File: config.mk
export PLATFORM = ihp-sg13g2
export DESIGN_NAME = costas_loop_filter
export DESIGN_NICKNAME = d
export VERILOG_FILES = /design/src/rtl/bpsk_pkg.sv /design/src/rtl/costas_loop_filter_sat_add.sv /design/src/rtl/costas_loop_filter.sv
export SDC_FILE = /design/constraint.sdc
export NUM_CORES = 1
export LEC_CHECK = 0
export BUFFER_PORTS_ARGS = -buffer_cell sg13g2_buf_4
export CAP_MARGIN = 0
export CORE_ASPECT_RATIO = 1.1
export CORE_UTILIZATION = 40
export DETAILED_ROUTE_END_ITERATION = 12
export SYNTH_ARGS = -nofsm -noshare
export SYNTH_HDL_FRONTEND = slang
export SYNTH_SLANG_ARGS = --single-unit
File: constraint.sdc
create_clock -name clk -period 3.6 [get_ports clk]
set_input_delay 0.36 -clock clk [delete_from_list [all_inputs] [get_ports clk]]
set_output_delay 0.36 -clock clk [all_outputs]
set_load 0.01 [all_outputs]
File: src/rtl/bpsk_pkg.sv
// Shared widths and the saturating-clamp helper for the BPSK Costas loop.
package bpsk_pkg;

  localparam int PD_W = 26;
  localparam int DF_W = 32;

  // Clamps a sign-extended value into the signed range of 'width' bits.
  // Callers pass a sum that is one bit wider than the target, so the clamp
  // replaces any wrap-around with the nearest representable extreme.
  function automatic logic signed [63:0] sat_trunc(input logic signed [63:0] value,
                                                   input int width);
    logic signed [63:0] hi;
    logic signed [63:0] lo;
    hi = (64'sd1 <<< (width - 1)) - 64'sd1;
    lo = -hi - 64'sd1;
    if (value > hi) begin
      return hi;
    end else if (value < lo) begin
      return lo;
    end else begin
      return value;
    end
  endfunction

endpackage

File: src/rtl/costas_loop_filter_sat_add.sv
// Combinational signed adder with clamp to W bits and an overflow flag.
module sat_add
  import bpsk_pkg::*;
#(
  parameter int W = 32
) (
  input  logic signed [W-1:0] a_i,
  input  logic signed [W-1:0] b_i,
  output logic signed [W-1:0] y_o,
  output logic                ovf_o
);

  logic signed [W:0]  sum;
  logic signed [63:0] wide;
  logic signed [63:0] clamped;

  // Add at W+1 bits so the true sum is always representable, then clamp.
  always_comb begin
    sum     = {a_i[W-1], a_i} + {b_i[W-1], b_i};
    wide    = {{(64-W-1){sum[W]}}, sum};
    clamped = sat_trunc(wide, W);
    y_o     = clamped[W-1:0];
    ovf_o   = (clamped != wide);
  end

endmodule

File: src/rtl/costas_loop_filter.sv
// PI loop filter for the BPSK Costas loop: integrate-and-dump of the phase
// error, then a shift-only proportional + integral update of the NCO word.
module costas_loop_filter
  import bpsk_pkg::*;
#(
  parameter int DECIM    = 8,
  parameter int KP_SHIFT = 6,
  parameter int KI_SHIFT = 14,
  parameter int OW       = DF_W
) (
  input  logic                 clk,
  input  logic                 rst,
  input  logic                 en,
  input  logic signed [PD_W-1:0] pd,
  input  logic                 hold,
  output logic signed [OW-1:0] df,
  output logic                 df_valid,
  output logic                 sat
);

  localparam int LG    = $clog2(DECIM);
  localparam int CNT_W = (LG > 0) ? LG : 1;
  localparam int AW    = PD_W + LG;
  localparam int EW    = (AW > OW) ? AW : OW;

  // Stage 0 state: running block sum and sample counter (cnt is the sequencer)
  logic signed [AW-1:0]   acc_q, acc_d;
  logic [CNT_W-1:0]       cnt_q, cnt_d;
  logic signed [AW-1:0]   pd_ext;
  logic signed [AW-1:0]   acc_sum;
  logic                   last;

  // Stage 0 -> 1 boundary
  logic signed [AW-1:0]   dump_p1, dump_d;
  logic                   vld_p1, vld_d;

  // Stage 1 state and results
  logic signed [OW-1:0]   integ_q, integ_d;
  logic signed [EW-1:0]   dump_ext;
  logic signed [EW-1:0]   p_ext;
  logic signed [EW-1:0]   i_ext;
  logic signed [OW-1:0]   p_val;
  logic signed [OW-1:0]   i_val;
  logic signed [OW-1:0]   integ_sum;
  logic signed [OW-1:0]   integ_n;
  logic signed [OW-1:0]   df_sum;
  logic                   int_ovf;
  logic                   out_ovf;

  // Stage 1 -> output boundary
  logic signed [OW-1:0]   df_q, df_d;
  logic                   vld_p2, vld_p2_d;
  logic                   sat_q, sat_d;

  // Integrate-and-dump: accumulate accepted samples, hand off every DECIM-th
  always_comb begin
    pd_ext  = AW'(pd);
    acc_sum = acc_q + pd_ext;
    last    = (cnt_q == CNT_W'(DECIM - 1));
    acc_d   = acc_q;
    cnt_d   = cnt_q;
    dump_d  = dump_p1;
    vld_d   = 1'b0;
    if (en) begin
      if (last) begin
        dump_d = acc_sum;
        vld_d  = 1'b1;
        acc_d  = '0;
        cnt_d  = '0;
      end else begin
        acc_d  = acc_sum;
        cnt_d  = cnt_q + 1'b1;
      end
    end
  end

  // Floor shifts of the dump sum, sign-extended into the OW-bit datapath
  always_comb begin
    dump_ext = EW'(dump_p1);
    p_ext    = dump_ext >>> KP_SHIFT;
    i_ext    = dump_ext >>> KI_SHIFT;
    p_val    = p_ext[OW-1:0];
    i_val    = i_ext[OW-1:0];
  end

  sat_add #(.W(OW)) u_integ_add (
    .a_i   (integ_q),
    .b_i   (i_val),
    .y_o   (integ_sum),
    .ovf_o (int_ovf)
  );

  // hold freezes only the integral path; its clamp cannot fire while frozen
  always_comb begin
    integ_n = hold ? integ_q : integ_sum;
  end

  sat_add #(.W(OW)) u_out_add (
    .a_i   (p_val),
    .b_i   (integ_n),
    .y_o   (df_sum),
    .ovf_o (out_ovf)
  );

  // PI update on a dump; df holds between updates, pulses are one cycle
  always_comb begin
    integ_d  = integ_q;
    df_d     = df_q;
    vld_p2_d = vld_p1;
    sat_d    = 1'b0;
    if (vld_p1) begin
      integ_d = integ_n;
      df_d    = df_sum;
      sat_d   = (~hold & int_ovf) | out_ovf;
    end
  end

  // All pipeline state, cleared by active-low synchronous reset
  always_ff @(posedge clk) begin
    if (!rst) begin
      acc_q   <= '0;
      cnt_q   <= '0;
      dump_p1 <= '0;
      vld_p1  <= 1'b0;
      integ_q <= '0;
      df_q    <= '0;
      vld_p2  <= 1'b0;
      sat_q   <= 1'b0;
    end else begin
      acc_q   <= acc_d;
      cnt_q   <= cnt_d;
      dump_p1 <= dump_d;
      vld_p1  <= vld_d;
      integ_q <= integ_d;
      df_q    <= df_d;
      vld_p2  <= vld_p2_d;
      sat_q   <= sat_d;
    end
  end

  assign df       = df_q;
  assign df_valid = vld_p2;
  assign sat      = sat_q;

endmodule

==> flow_metrics.py, run 1 <==
metrics = {
    "die": {
        "design.portCount": 64,
        "core_sq_um": 55310,
        "die_area_sq_um": 73750,
        "die_width_microns": 260.5,
        "std_cell_rows": 65,
        "start_util_pct": 40.46,
        "n_tap_cell": 0,
        "chipHeight_microns": 283.1,
    },
    "synth": {
        "ys.warnings.count": 1,
        "synth-xor-area-share_pct": 6.681,
        "synthMuxAreaShare_pct": 2.351,
        "post_synth_inst_count": 1842,
        "synth_most_common_cell": "nor2_1",
        "netlist.top_cell.by_area": "dfrbpq_1",
        "synth_top_area_share_pct": 26.71,
        "netlist_top_cells_area": "dfrbpq_1 (27%), nor2_1 (8.7%), o21ai_1 (7.9%), a21oi_1 (5.7%), xnor2_1 (5.4%)",
        "synth.lib_cells_used.distinct": 39,
        "netlist_top_cells_count": "nor2_1 (267), o21ai_1 (195), buf_1 (164)",
        "synth_simple_gate_area_share_pct": 31.40,
        "postSynth.topFlopCell": "dfrbpq_1",
        "area_of_the_mapped_netlist_sq_um": 22380,
        "synth.ff_latch_count": 122,
        "postSynthAreaPerCell_sq_um": 12.15,
        "synth_comb_area_leader": "simple AND/OR/NAND/NOR gates",
        "sequential_area_share_after_synthesis_pct": 26.71,
        "synth_compound_gate_area_share_pct": 20.43,
    },
    "status": {
        "status": "finished, violations left",
        "failing_checks": "fanout limit",
    },
    "critical_path": {
        "crit_chain": "a22oi_1 > buf_1 > o21ai_1 > nor3_2 > and3_2 > o21ai_1 > a221oi_1 > buf_2 > buf_8 > buf_1 > mux2_1 > a22oi_1 > buf_2 > nand2b_1 > nand3_1 > or2_1 > a221oi_1 > nor4_2 > nor3_1 > o21ai_1 > and2_2 > a221oi_1 > a221oi_1 > o21ai_1",
        "worst_path_largest_cell_delay_ns": 0.24,
        "critPathCaptureType": "flip-flop",
        "crit_required_ns": 3.84,
        "critPathArrivalTime_ns": 3.81,
        "timing.critical_path.from_type": "flip-flop",
        "worst-path-buf-inv": 5,
        "critPathTopFamily": "compound AO/OA/AOI/OAI gates",
        "timing_worst_setup_path_type": "flip-flop to flip-flop",
        "peak_fanout_along_the_critical_path": 7,
        "crit_path_top_delay_cell": "and3_2",
        "ff2ff_setup_slack_ns": 0.03,
    },
    "final_layout": {
        "fillers": 3408,
        "post_route_cells_drive_above_1_share_pct": 12.00,
        "flow.area_growth_from_synthesis_pct": 20.02,
        "finish.net_count": 2234,
        "diodes": 0,
        "finalCoreUtilization_pct": 48.56,
    },
    "power_and_ir_drop": {
        "static-leakage-power_nw": 1909,
        "peakVddDrop_mv": 4.112,
        "netSwitchingFraction_pct": 18.63,
        "sequentialPowerShare_pct": 46.9,
        "power.density_cell_area_nw_per_um2": 151.1,
        "p_int_mw": 3.300,
        "combPwrFrac_pct": 6.2,
        "switching_power_uw": 755.8,
        "clock_power_share_pct": 46.9,
    },
    "sta": {
        "worst-slew-pin-transition_ns": 0.3379,
        "clock_skew_ns": 0.02532,
        "report.final.slew_viol_count": 0,
        "finalHoldViolations": 0,
        "period_minus_slack_ns": 3.569,
        "fin_worst_hold_slack_ns": 0.1717,
        "min_period_over_period_pct": 99.13,
        "grt_setup_unrepaired": "true",
        "number_of_max_fanout_violations_in_the_final_report": 1,
        "timing.slew.headroom_pct": 86.53,
        "maxClockFrequency_mhz": 280.2,
        "finalSetupViolations": 0,
    },
    "cts": {
        "clock_sinks": 122,
        "cts_tree": "done",
        "cts_buffers": 49,
        "cts_hold_repair.buffers": 0,
        "clk_root_buffer_cell": "buf_8",
        "path_clk_slew_ns": 0.02,
        "cts-htree-levels": 5,
        "worst_skew_pair.late_latency_ns": 0.38,
        "cts.path.max_buffers": 3,
    },
    "detailed_routing": {
        "detail_route.wirelength_microns": 54960,
        "drt_pre_antenna_iters": 5,
        "route.detailed.drc": 0,
        "antenna_left": 0,
        "drt_first_iter_violations": 1044,
        "detailroute.via_count": 13757,
        "drt-vias-per-instance": 6.231,
        "route.detailed.wl_per_inst_microns": 24.89,
    },
    "placement": {
        "quantity_of_i_o_buffers_inserted_on_ports": 63,
        "place_congestion": 0.5343,
        "place_hpwl_microns": 43190,
    },
    "min_path": {
        "hold_class": "primary input to flip-flop",
    },
    "global_routing": {
        "grt_antenna_before_repair": 0,
        "vias_in_the_first_global_route": 12680,
        "global_route_wire_length_before_repair_microns": 82970,
        "pin_count_of_the_biggest_net_entering_global_routing": 17,
        "groute.usage.overall_pct": 9.427,
        "global_route.overflow_total": 0,
    },
    "run": {
        "maxCapViolCount": 0,
    },
}
[per-stage QoR]
step	std cells	power (mW)	cell area, sq um	setup WS, ns	TNS, ns
4_1_cts	2126	4.063	25730	0.003410	0
2_1_floorplan	1963	2.103	23260	0.2845	0
6_report	2208	4.058	26860	0.03135	0
5_1_grt	2208	4.179	26860	-0.2436	-5.456
3_3_place_gp	2071	2.155	24200	0.03297	0
3_5_place_dp	2071	2.161	24200	-0.01954	-0.02258
[repair_timing]
item                       CTS  global route
gates resized for setup      0           102
setup endpoints to repair    0            41
setup buffers                0            82
[per-layer routing]
metal | GRT usage [%] | part of all wire (%) | up-vias | routed length, microns
Metal5 | 0 | 0.084 | - | 46
Metal4 | 0.6041 | 8.8 | 12 | 4861
Metal3 | 13.36 | 39 | 665 | 21460
Metal2 | 25.09 | 52 | 6134 | 28590
Metal1 | - | - | 6946 | -
[final timing paths]
| kind | startpoint | endpoint | cells past startpoint |
|---|---|---|---|
| worst max-delay path | integ_q[6]$_SDFFE_PN0P_ | df[30]$_SDFFE_PN0P_ | 24 |
| worst min-delay path | rst | df[18]$_SDFFE_PN0P_ | 3 |
| worst max register to register | integ_q[6]$_SDFFE_PN0P_ | df[30]$_SDFFE_PN0P_ | 24 |
| worst min register to register | dump_p1[6]$_SDFFE_PN0P_ | dump_p1[6]$_SDFFE_PN0P_ | 2 |
[final cells by class]
| type | count | area, sq um | area share (%) |
|---|---|---|---|
| tie | 122 | 885.4 | 3.297 |
| clock inverter | 6 | 32.66 | 0.1216 |
| clock buffer | 49 | 1504 | 5.600 |
| timing repair buffer | 439 | 4108 | 15.29 |
| sequential | 122 | 6004 | 22.35 |
| inverter | 80 | 439.1 | 1.635 |
| multi-input combinational | 1390 | 13890 | 51.70 |
[state kept, by name (all words and copies together), names as in the netlist]
name,count
vld_p1,1
cnt_q,3
df_valid,1
sat,1
df,32
acc_q,29
dump_p1,23
integ_q,32
[layout by cell type (no fill, tap or decap), drive strengths merged]
cell / netlist / routed
nor2b: 21 / 21
a22oi: 46 / 46
nor3: 71 / 71
dfrbpq: 122 / 122
tiehi: 1 / 122
nand2: 146 / 146
or2: 26 / 26
xor2: 20 / 20
nand3b: 11 / 11
or3: 13 / 13
mux2: 29 / 29
buf: 249 / 488
and3: 27 / 27
and2: 47 / 47
xnor2: 83 / 83
a21oi: 143 / 143
o21ai: 195 / 195
nor4: 20 / 20
nor2: 271 / 271
nand2b: 32 / 32
nand3: 53 / 53
a21o: 30 / 30
and4: 12 / 12
inv: 80 / 86
or4: 7 / 7
nand4: 45 / 45
a221oi: 42 / 42
[worst reg2reg max path: stages, from the launching register on]
cell and delay, ns:
dfrbpq_2 0.19, a22oi_1 0.19, buf_1 0.13, o21ai_1 0.07, nor3_2 0.15, and3_2 0.24
o21ai_1 0.10, a221oi_1 0.15, buf_2 0.12, buf_8 0.09, buf_1 0.07, mux2_1 0.18
a22oi_1 0.16, buf_2 0.13, nand2b_1 0.08, nand3_1 0.13, or2_1 0.16, a221oi_1 0.18
nor4_2 0.10, nor3_1 0.12, o21ai_1 0.16, and2_2 0.15, a221oi_1 0.17, a221oi_1 0.11
o21ai_1 0.10
[power by group through the flow]
stage          Sequential [mW]  Combinational (mW)  Clock [mW]
2_1_floorplan             1.89               0.208           0
3_3_place_gp              1.91               0.241           0
3_5_place_dp              1.92               0.245           0
4_1_cts                   1.90               0.247        1.92
5_1_grt                   1.90               0.284        1.99
6_report                  1.90               0.253        1.90
[kinds of logic (layout without fill, tap and decap cells)]
logic type      Yosys count  count (layout)
buf+inv                 329             574
other cells               1             122
flops                   122             122
xor+xnor                103             103
mux                      29              29
compound gates          456             456
simple gates            802             802
No activity file was read; power rests on OpenSTA's default activity.
==> run 2: changes to the inputs <==
CORE_UTILIZATION = 64   (was 40)
PLACE_DENSITY = 0.83   (was not set)
==> flow_metrics.py, run 2 (synthesized netlist as in run 1, its figures left out) <==
metrics = {
    "status": {
        "status": "finished, violations left",
        "failing_checks": "fanout limit, setup timing",
    },
    "detailed_routing": {
        "wl_metal2_microns": 26580,
        "drt_first_iter_violations": 1517,
        "wl_metal3_microns": 20030,
        "detail_route.wirelength_microns": 54720,
        "metal4_length_microns": 7905,
        "highest_layer": "Metal5",
        "route.detailed.wl_per_inst_microns": 25.51,
        "antenna_left": 0,
        "drt-vias-per-instance": 6.692,
        "detailroute.via_count": 14355,
        "route.detailed.drc": 0,
        "drt_pre_antenna_iters": 5,
    },
    "final_layout": {
        "flow.area_growth_from_synthesis_pct": 16.53,
        "fillers": 1575,
        "most-common-layout-cells": "nor2_1 (264), buf_1 (257), o21ai_1 (195), nand2_1 (141), a21oi_1 (131)",
        "finalCoreUtilization_pct": 76.17,
        "finish.net_count": 2171,
        "most_common_library_cell_in_the_layout_ignoring_fill_and_taps": "nor2_1",
        "post_route_cells_drive_above_1_share_pct": 10.82,
        "diodes": 0,
        "postLayoutCellArea_sq_um": 26080,
    },
    "placement": {
        "placedInstanceArea_sq_um": 23930,
        "place_hpwl_microns": 42010,
        "place_congestion": 0.5231,
        "detailedPlace.worstSlack_ns": -0.07912,
        "quantity_of_i_o_buffers_inserted_on_ports": 63,
    },
    "global_routing": {
        "global_route_wire_length_before_repair_microns": 82790,
        "pin_count_of_the_biggest_net_entering_global_routing": 17,
        "vias_in_the_first_global_route": 12637,
        "groute.usage.overall_pct": 14.02,
        "grt_antenna_before_repair": 0,
        "global_route.overflow_total": 0,
    },
    "critical_path": {
        "crit_path_top_delay_cell": "dfrbpq_2",
        "crit_required_ns": 3.84,
        "worst_path_largest_cell_delay_ns": 0.21,
        "timing_worst_setup_path_type": "flip-flop to flip-flop",
        "crit_path_frequent_cell": "buf_1",
        "critPathArrivalTime_ns": 3.87,
        "critPathCaptureType": "flip-flop",
        "peak_fanout_along_the_critical_path": 6,
        "timing.critical_path.from_type": "flip-flop",
    },
    "sta": {
        "min_period_over_period_pct": 100.7,
        "finalHoldViolations": 0,
        "finalSetupViolations": 1,
        "worst-slew-pin-transition_ns": 0.3622,
        "report.final.slew_viol_count": 0,
        "maxClockFrequency_mhz": 276.0,
        "finalWorstSetupSlack_ns": -0.02344,
        "grt_setup_unrepaired": "true",
        "fin_worst_hold_slack_ns": 0.2127,
        "period_minus_slack_ns": 3.623,
        "timing.slew.headroom_pct": 85.56,
        "clock_skew_ns": 0.02194,
        "number_of_max_fanout_violations_in_the_final_report": 1,
    },
    "power_and_ir_drop": {
        "peakVddDrop_mv": 5.372,
        "static-leakage-power_nw": 678.7,
        "power.density_cell_area_nw_per_um2": 154.9,
    },
    "die": {
        "n_tap_cell": 0,
        "start_util_pct": 65.36,
        "chipHeight_microns": 231.1,
        "die_area_sq_um": 49300,
        "design.portCount": 64,
        "die_width_microns": 213.3,
        "std_cell_rows": 51,
        "core_sq_um": 34240,
    },
    "run": {
        "maxCapViolCount": 0,
    },
    "cts": {
        "cts_buffers": 49,
        "clock_sinks": 122,
        "cts_hold_repair.buffers": 0,
        "cts_tree": "done",
        "clk_root_buffer_cell": "buf_8",
        "path_clk_slew_ns": 0.03,
        "worst_skew_pair.late_latency_ns": 0.38,
        "cts.path.max_buffers": 3,
        "cts-htree-levels": 5,
    },
    "min_path": {
        "hold_class": "primary input to flip-flop",
    },
}
## run 2: layer usage
metal   global-route usage (%)  vias up
Metal5                  0.1140        -
Metal4                   1.920       19
Metal2                   37.78     6425
Metal3                   18.36     1098
Metal1                       -     6813
## run 2: path summary, 6_finish.rpt
path,slack [ns],end,startpoint,cells past startpoint
worst max-delay path,-0.02,df[26]$_SDFFE_PN0P_,integ_q[0]$_SDFFE_PN0P_,26
worst min-delay path,0.21,cnt_q[0]$_SDFFE_PN0P_,en,3
worst max register to register,-0.02,df[26]$_SDFFE_PN0P_,integ_q[0]$_SDFFE_PN0P_,26
worst min register to register,0.33,dump_p1[6]$_SDFFE_PN0P_,dump_p1[6]$_SDFFE_PN0P_,2
## run 2: layout make-up
| type | count | area (sq um) | area share [%] |
|---|---|---|---|
| clock buffers | 49 | 1504 | 5.768 |
| multi-input cells | 1390 | 13760 | 52.76 |
| inverters | 80 | 439.1 | 1.684 |
| repair buffers | 376 | 3458 | 13.26 |
| clock inverters | 6 | 32.66 | 0.1252 |
| flip-flops and latches | 122 | 6000 | 23.01 |
| tie cells | 122 | 885.4 | 3.395 |
## run 2: worst max-delay path: cells and delay by family (launching register included)
family | cells | cell delay [ns]
AO/OA/AOI/OAI | 7 | 0.89
buffers and inverters | 7 | 0.85
AND/OR/NAND/NOR | 10 | 1.19
XOR/XNOR | 1 | 0.13
multiplexers | 1 | 0.19
flip-flops | 1 | 0.21
## run 2: stage by stage
stage	setup TNS, ns	std cells	power [mW]
final	-0.02344	2145	4.039
after global routing	-3.852	2145	4.162
after CTS	0	2100	4.038
after detailed placement	-0.08216	2042	2.161
after global placement	0	2042	2.149
after floorplan	0	1963	2.103
## run 2: timing repair
item | CTS | global route
pin swaps | 4 | 76
setup buffers | 3 | 46
setup endpoints to repair | 4 | 41
endpoints found under the hold margin | 0 | 0
resized for setup | 1 | 70
## run 2: power breakdown
part	switching, mW	internal [mW]
Sequential	0.0258	1.88
Combinational	0.154	0.102
Clock	0.559	1.32
==> run 3: changes to the inputs <==
--- a/config.mk
+++ b/config.mk
@@ -10,5 +10,4 @@
 export CORE_ASPECT_RATIO = 1.1
-export CORE_UTILIZATION = 64
+export CORE_UTILIZATION = 39
 export DETAILED_ROUTE_END_ITERATION = 12
-export PLACE_DENSITY = 0.83
 export SYNTH_ARGS = -nofsm -noshare
==> constraint.sdc (replaced) <==
create_clock -name clk -period 3.6 [get_ports clk]
set_input_delay 0.72 -clock clk [delete_from_list [all_inputs] [get_ports clk]]
set_output_delay 0.72 -clock clk [all_outputs]
set_load 0.01 [all_outputs]
==> flow_metrics.py, run 3 (synthesized netlist as in run 1, its figures left out) <==
metrics = {
    "global_routing": {
        "groute.usage.overall_pct": 9.191,
        "pin_count_of_the_biggest_net_entering_global_routing": 17,
        "global_route_wire_length_before_repair_microns": 82950,
        "global_route.overflow_total": 0,
        "vias_in_the_first_global_route": 12613,
        "grt_antenna_before_repair": 0,
    },
    "critical_path": {
        "critPathCaptureType": "flip-flop",
        "critPathArrivalTime_ns": 3.76,
        "worst_path_largest_cell_delay_ns": 0.22,
        "origin_of_the_worst_setup_path": "integ_q[12]$_SDFFE_PN0P_",
        "crit_required_ns": 3.84,
        "timing.critical_path.from_type": "flip-flop",
        "crit_path_top_delay_cell": "mux2_2",
        "timing_worst_setup_path_type": "flip-flop to flip-flop",
        "worstReg2RegStart": "integ_q[12]$_SDFFE_PN0P_",
        "crit_path_frequent_cell": "buf_1",
        "peak_fanout_along_the_critical_path": 8,
    },
    "final_layout": {
        "most-common-layout-cells": "buf_1 (309), nor2_1 (263), o21ai_1 (195), nand2_1 (140), tiehi (122)",
        "finish.net_count": 2218,
        "most_common_library_cell_in_the_layout_ignoring_fill_and_taps": "buf_1",
        "seqCellArea_sq_um": 6004,
        "diodes": 0,
        "non_filler_cells_final": 2192,
        "post_route_cells_drive_above_1_share_pct": 11.18,
        "fillers": 3554,
        "finalCoreUtilization_pct": 46.86,
        "multi_input_gate_area_in_the_final_layout_sq_um": 13870,
        "postLayoutCellArea_sq_um": 26660,
        "flow.area_growth_from_synthesis_pct": 19.11,
    },
    "detailed_routing": {
        "detail_route.wirelength_microns": 54100,
        "antenna_left": 0,
        "drt_pre_antenna_iters": 4,
        "detailroute.via_count": 13718,
        "drt_first_iter_violations": 1205,
        "route.detailed.drc": 0,
        "route.detailed.wl_per_inst_microns": 24.68,
        "drt-vias-per-instance": 6.258,
    },
    "sta": {
        "period_minus_slack_ns": 3.521,
        "final.setup.tns_ns": 0,
        "finalSetupViolations": 0,
        "grt_setup_unrepaired": "true",
        "maxClockFrequency_mhz": 284.0,
        "report.final.slew_viol_count": 0,
        "clock_skew_ns": 0.006878,
        "fin_worst_hold_slack_ns": 0.3153,
        "finalWorstSetupSlack_ns": 0.07915,
        "number_of_max_fanout_violations_in_the_final_report": 1,
        "worst-slew-pin-transition_ns": 0.3598,
        "timing.slew.headroom_pct": 85.65,
        "min_period_over_period_pct": 97.80,
        "finalHoldViolations": 0,
    },
    "placement": {
        "place_hpwl_microns": 43230,
        "detailedPlace.worstSlack_ns": -0.08501,
        "dpl.cell_count": 2071,
        "placedInstanceArea_sq_um": 24200,
        "quantity_of_i_o_buffers_inserted_on_ports": 63,
        "place_congestion": 0.5042,
    },
    "cts": {
        "clock_sinks": 122,
        "cts_tree": "done",
        "cts_hold_repair.buffers": 0,
        "path_clk_slew_ns": 0.03,
        "cts_buffers": 49,
        "cts.path.max_buffers": 3,
        "clk_root_buffer_cell": "buf_8",
        "cts-htree-levels": 5,
        "worst_skew_pair.late_latency_ns": 0.37,
    },
    "min_path": {
        "hold_class": "flip-flop to flip-flop",
        "hold_start": "dump_p1[20]$_SDFFE_PN0P_",
    },
    "die": {
        "start_util_pct": 39.34,
        "std_cell_rows": 66,
        "n_tap_cell": 0,
        "die_width_microns": 263.4,
        "design.portCount": 64,
        "chipHeight_microns": 286.2,
        "die_area_sq_um": 75390,
        "core_sq_um": 56880,
    },
    "power_and_ir_drop": {
        "p_int_mw": 3.298,
        "peakVddDrop_mv": 4.831,
        "netSwitchingFraction_pct": 18.34,
        "static-leakage-power_nw": 2014,
        "switching_power_uw": 741.0,
        "combPwrFrac_pct": 6.3,
        "finalPower_mw": 4.041,
        "sequentialPowerShare_pct": 47.1,
        "clock_power_share_pct": 46.7,
        "power.density_cell_area_nw_per_um2": 151.6,
    },
    "status": {
        "failing_checks": "fanout limit",
        "status": "finished, violations left",
    },
    "run": {
        "maxCapViolCount": 0,
    },
}
run 3: cell count changes in the layout (fill, tap and decap cells not counted), moves of 8 or more:
cell	previous run	this run
buf_2	38	30
buf_1	257	309
a21oi_1	131	120
a21oi_2	12	23
run 3: what timing repair did:
item                                    in CTS  in global routing
gates resized for setup                      1                 84
endpoints found under the setup margin       1                 33
setup buffers                                0                 67
pin swaps                                    0                 71
run 3: power by group through the flow:
stage / Sequential (mW) / Combinational [mW] / Clock, mW
2_1_floorplan: 1.89 / 0.208 / 0
3_3_place_gp: 1.91 / 0.242 / 0
3_5_place_dp: 1.92 / 0.249 / 0
4_1_cts: 1.90 / 0.250 / 1.91
5_1_grt: 1.90 / 0.283 / 1.98
6_report: 1.90 / 0.254 / 1.89
run 3: worst max-delay path: cells and delay by family, from the launching register on:
kind,cells,cell delay (ns)
AO/OA/AOI/OAI,9,1.06
XOR/XNOR,1,0.17
buffers and inverters,9,0.78
flip-flops,1,0.21
multiplexers,2,0.39
AND/OR/NAND/NOR,6,0.79
run 3: layer usage:
layer   vias up  share of wire [%]  track usage [%]  wire length, microns
Metal5        -               0.19                0                   101
Metal1     6915                  -                -                     -
Metal3      603                 39            12.93                 20940
Metal2     6188                 53            24.40                 28590
Metal4       12                8.3           0.6995                  4478
run 3: area by class of cell:
class                   count  share of cell area (%)
clock inverters             6                  0.1225
tie cells                 122                   3.322
flip-flops and latches    122                   22.52
inverters                  80                   1.634
multi-input cells        1390                   52.03
clock buffers              49                   5.643
repair buffers            423                   14.73
run 3: path summary, 6_finish.rpt:
kind,to,slack [ns],cells after the start
worst max-delay path,df[30]$_SDFFE_PN0P_,0.08,27
worst min-delay path,dump_p1[20]$_SDFFE_PN0P_,0.32,2
worst max register to register,df[30]$_SDFFE_PN0P_,0.08,27
worst min register to register,dump_p1[20]$_SDFFE_PN0P_,0.32,2
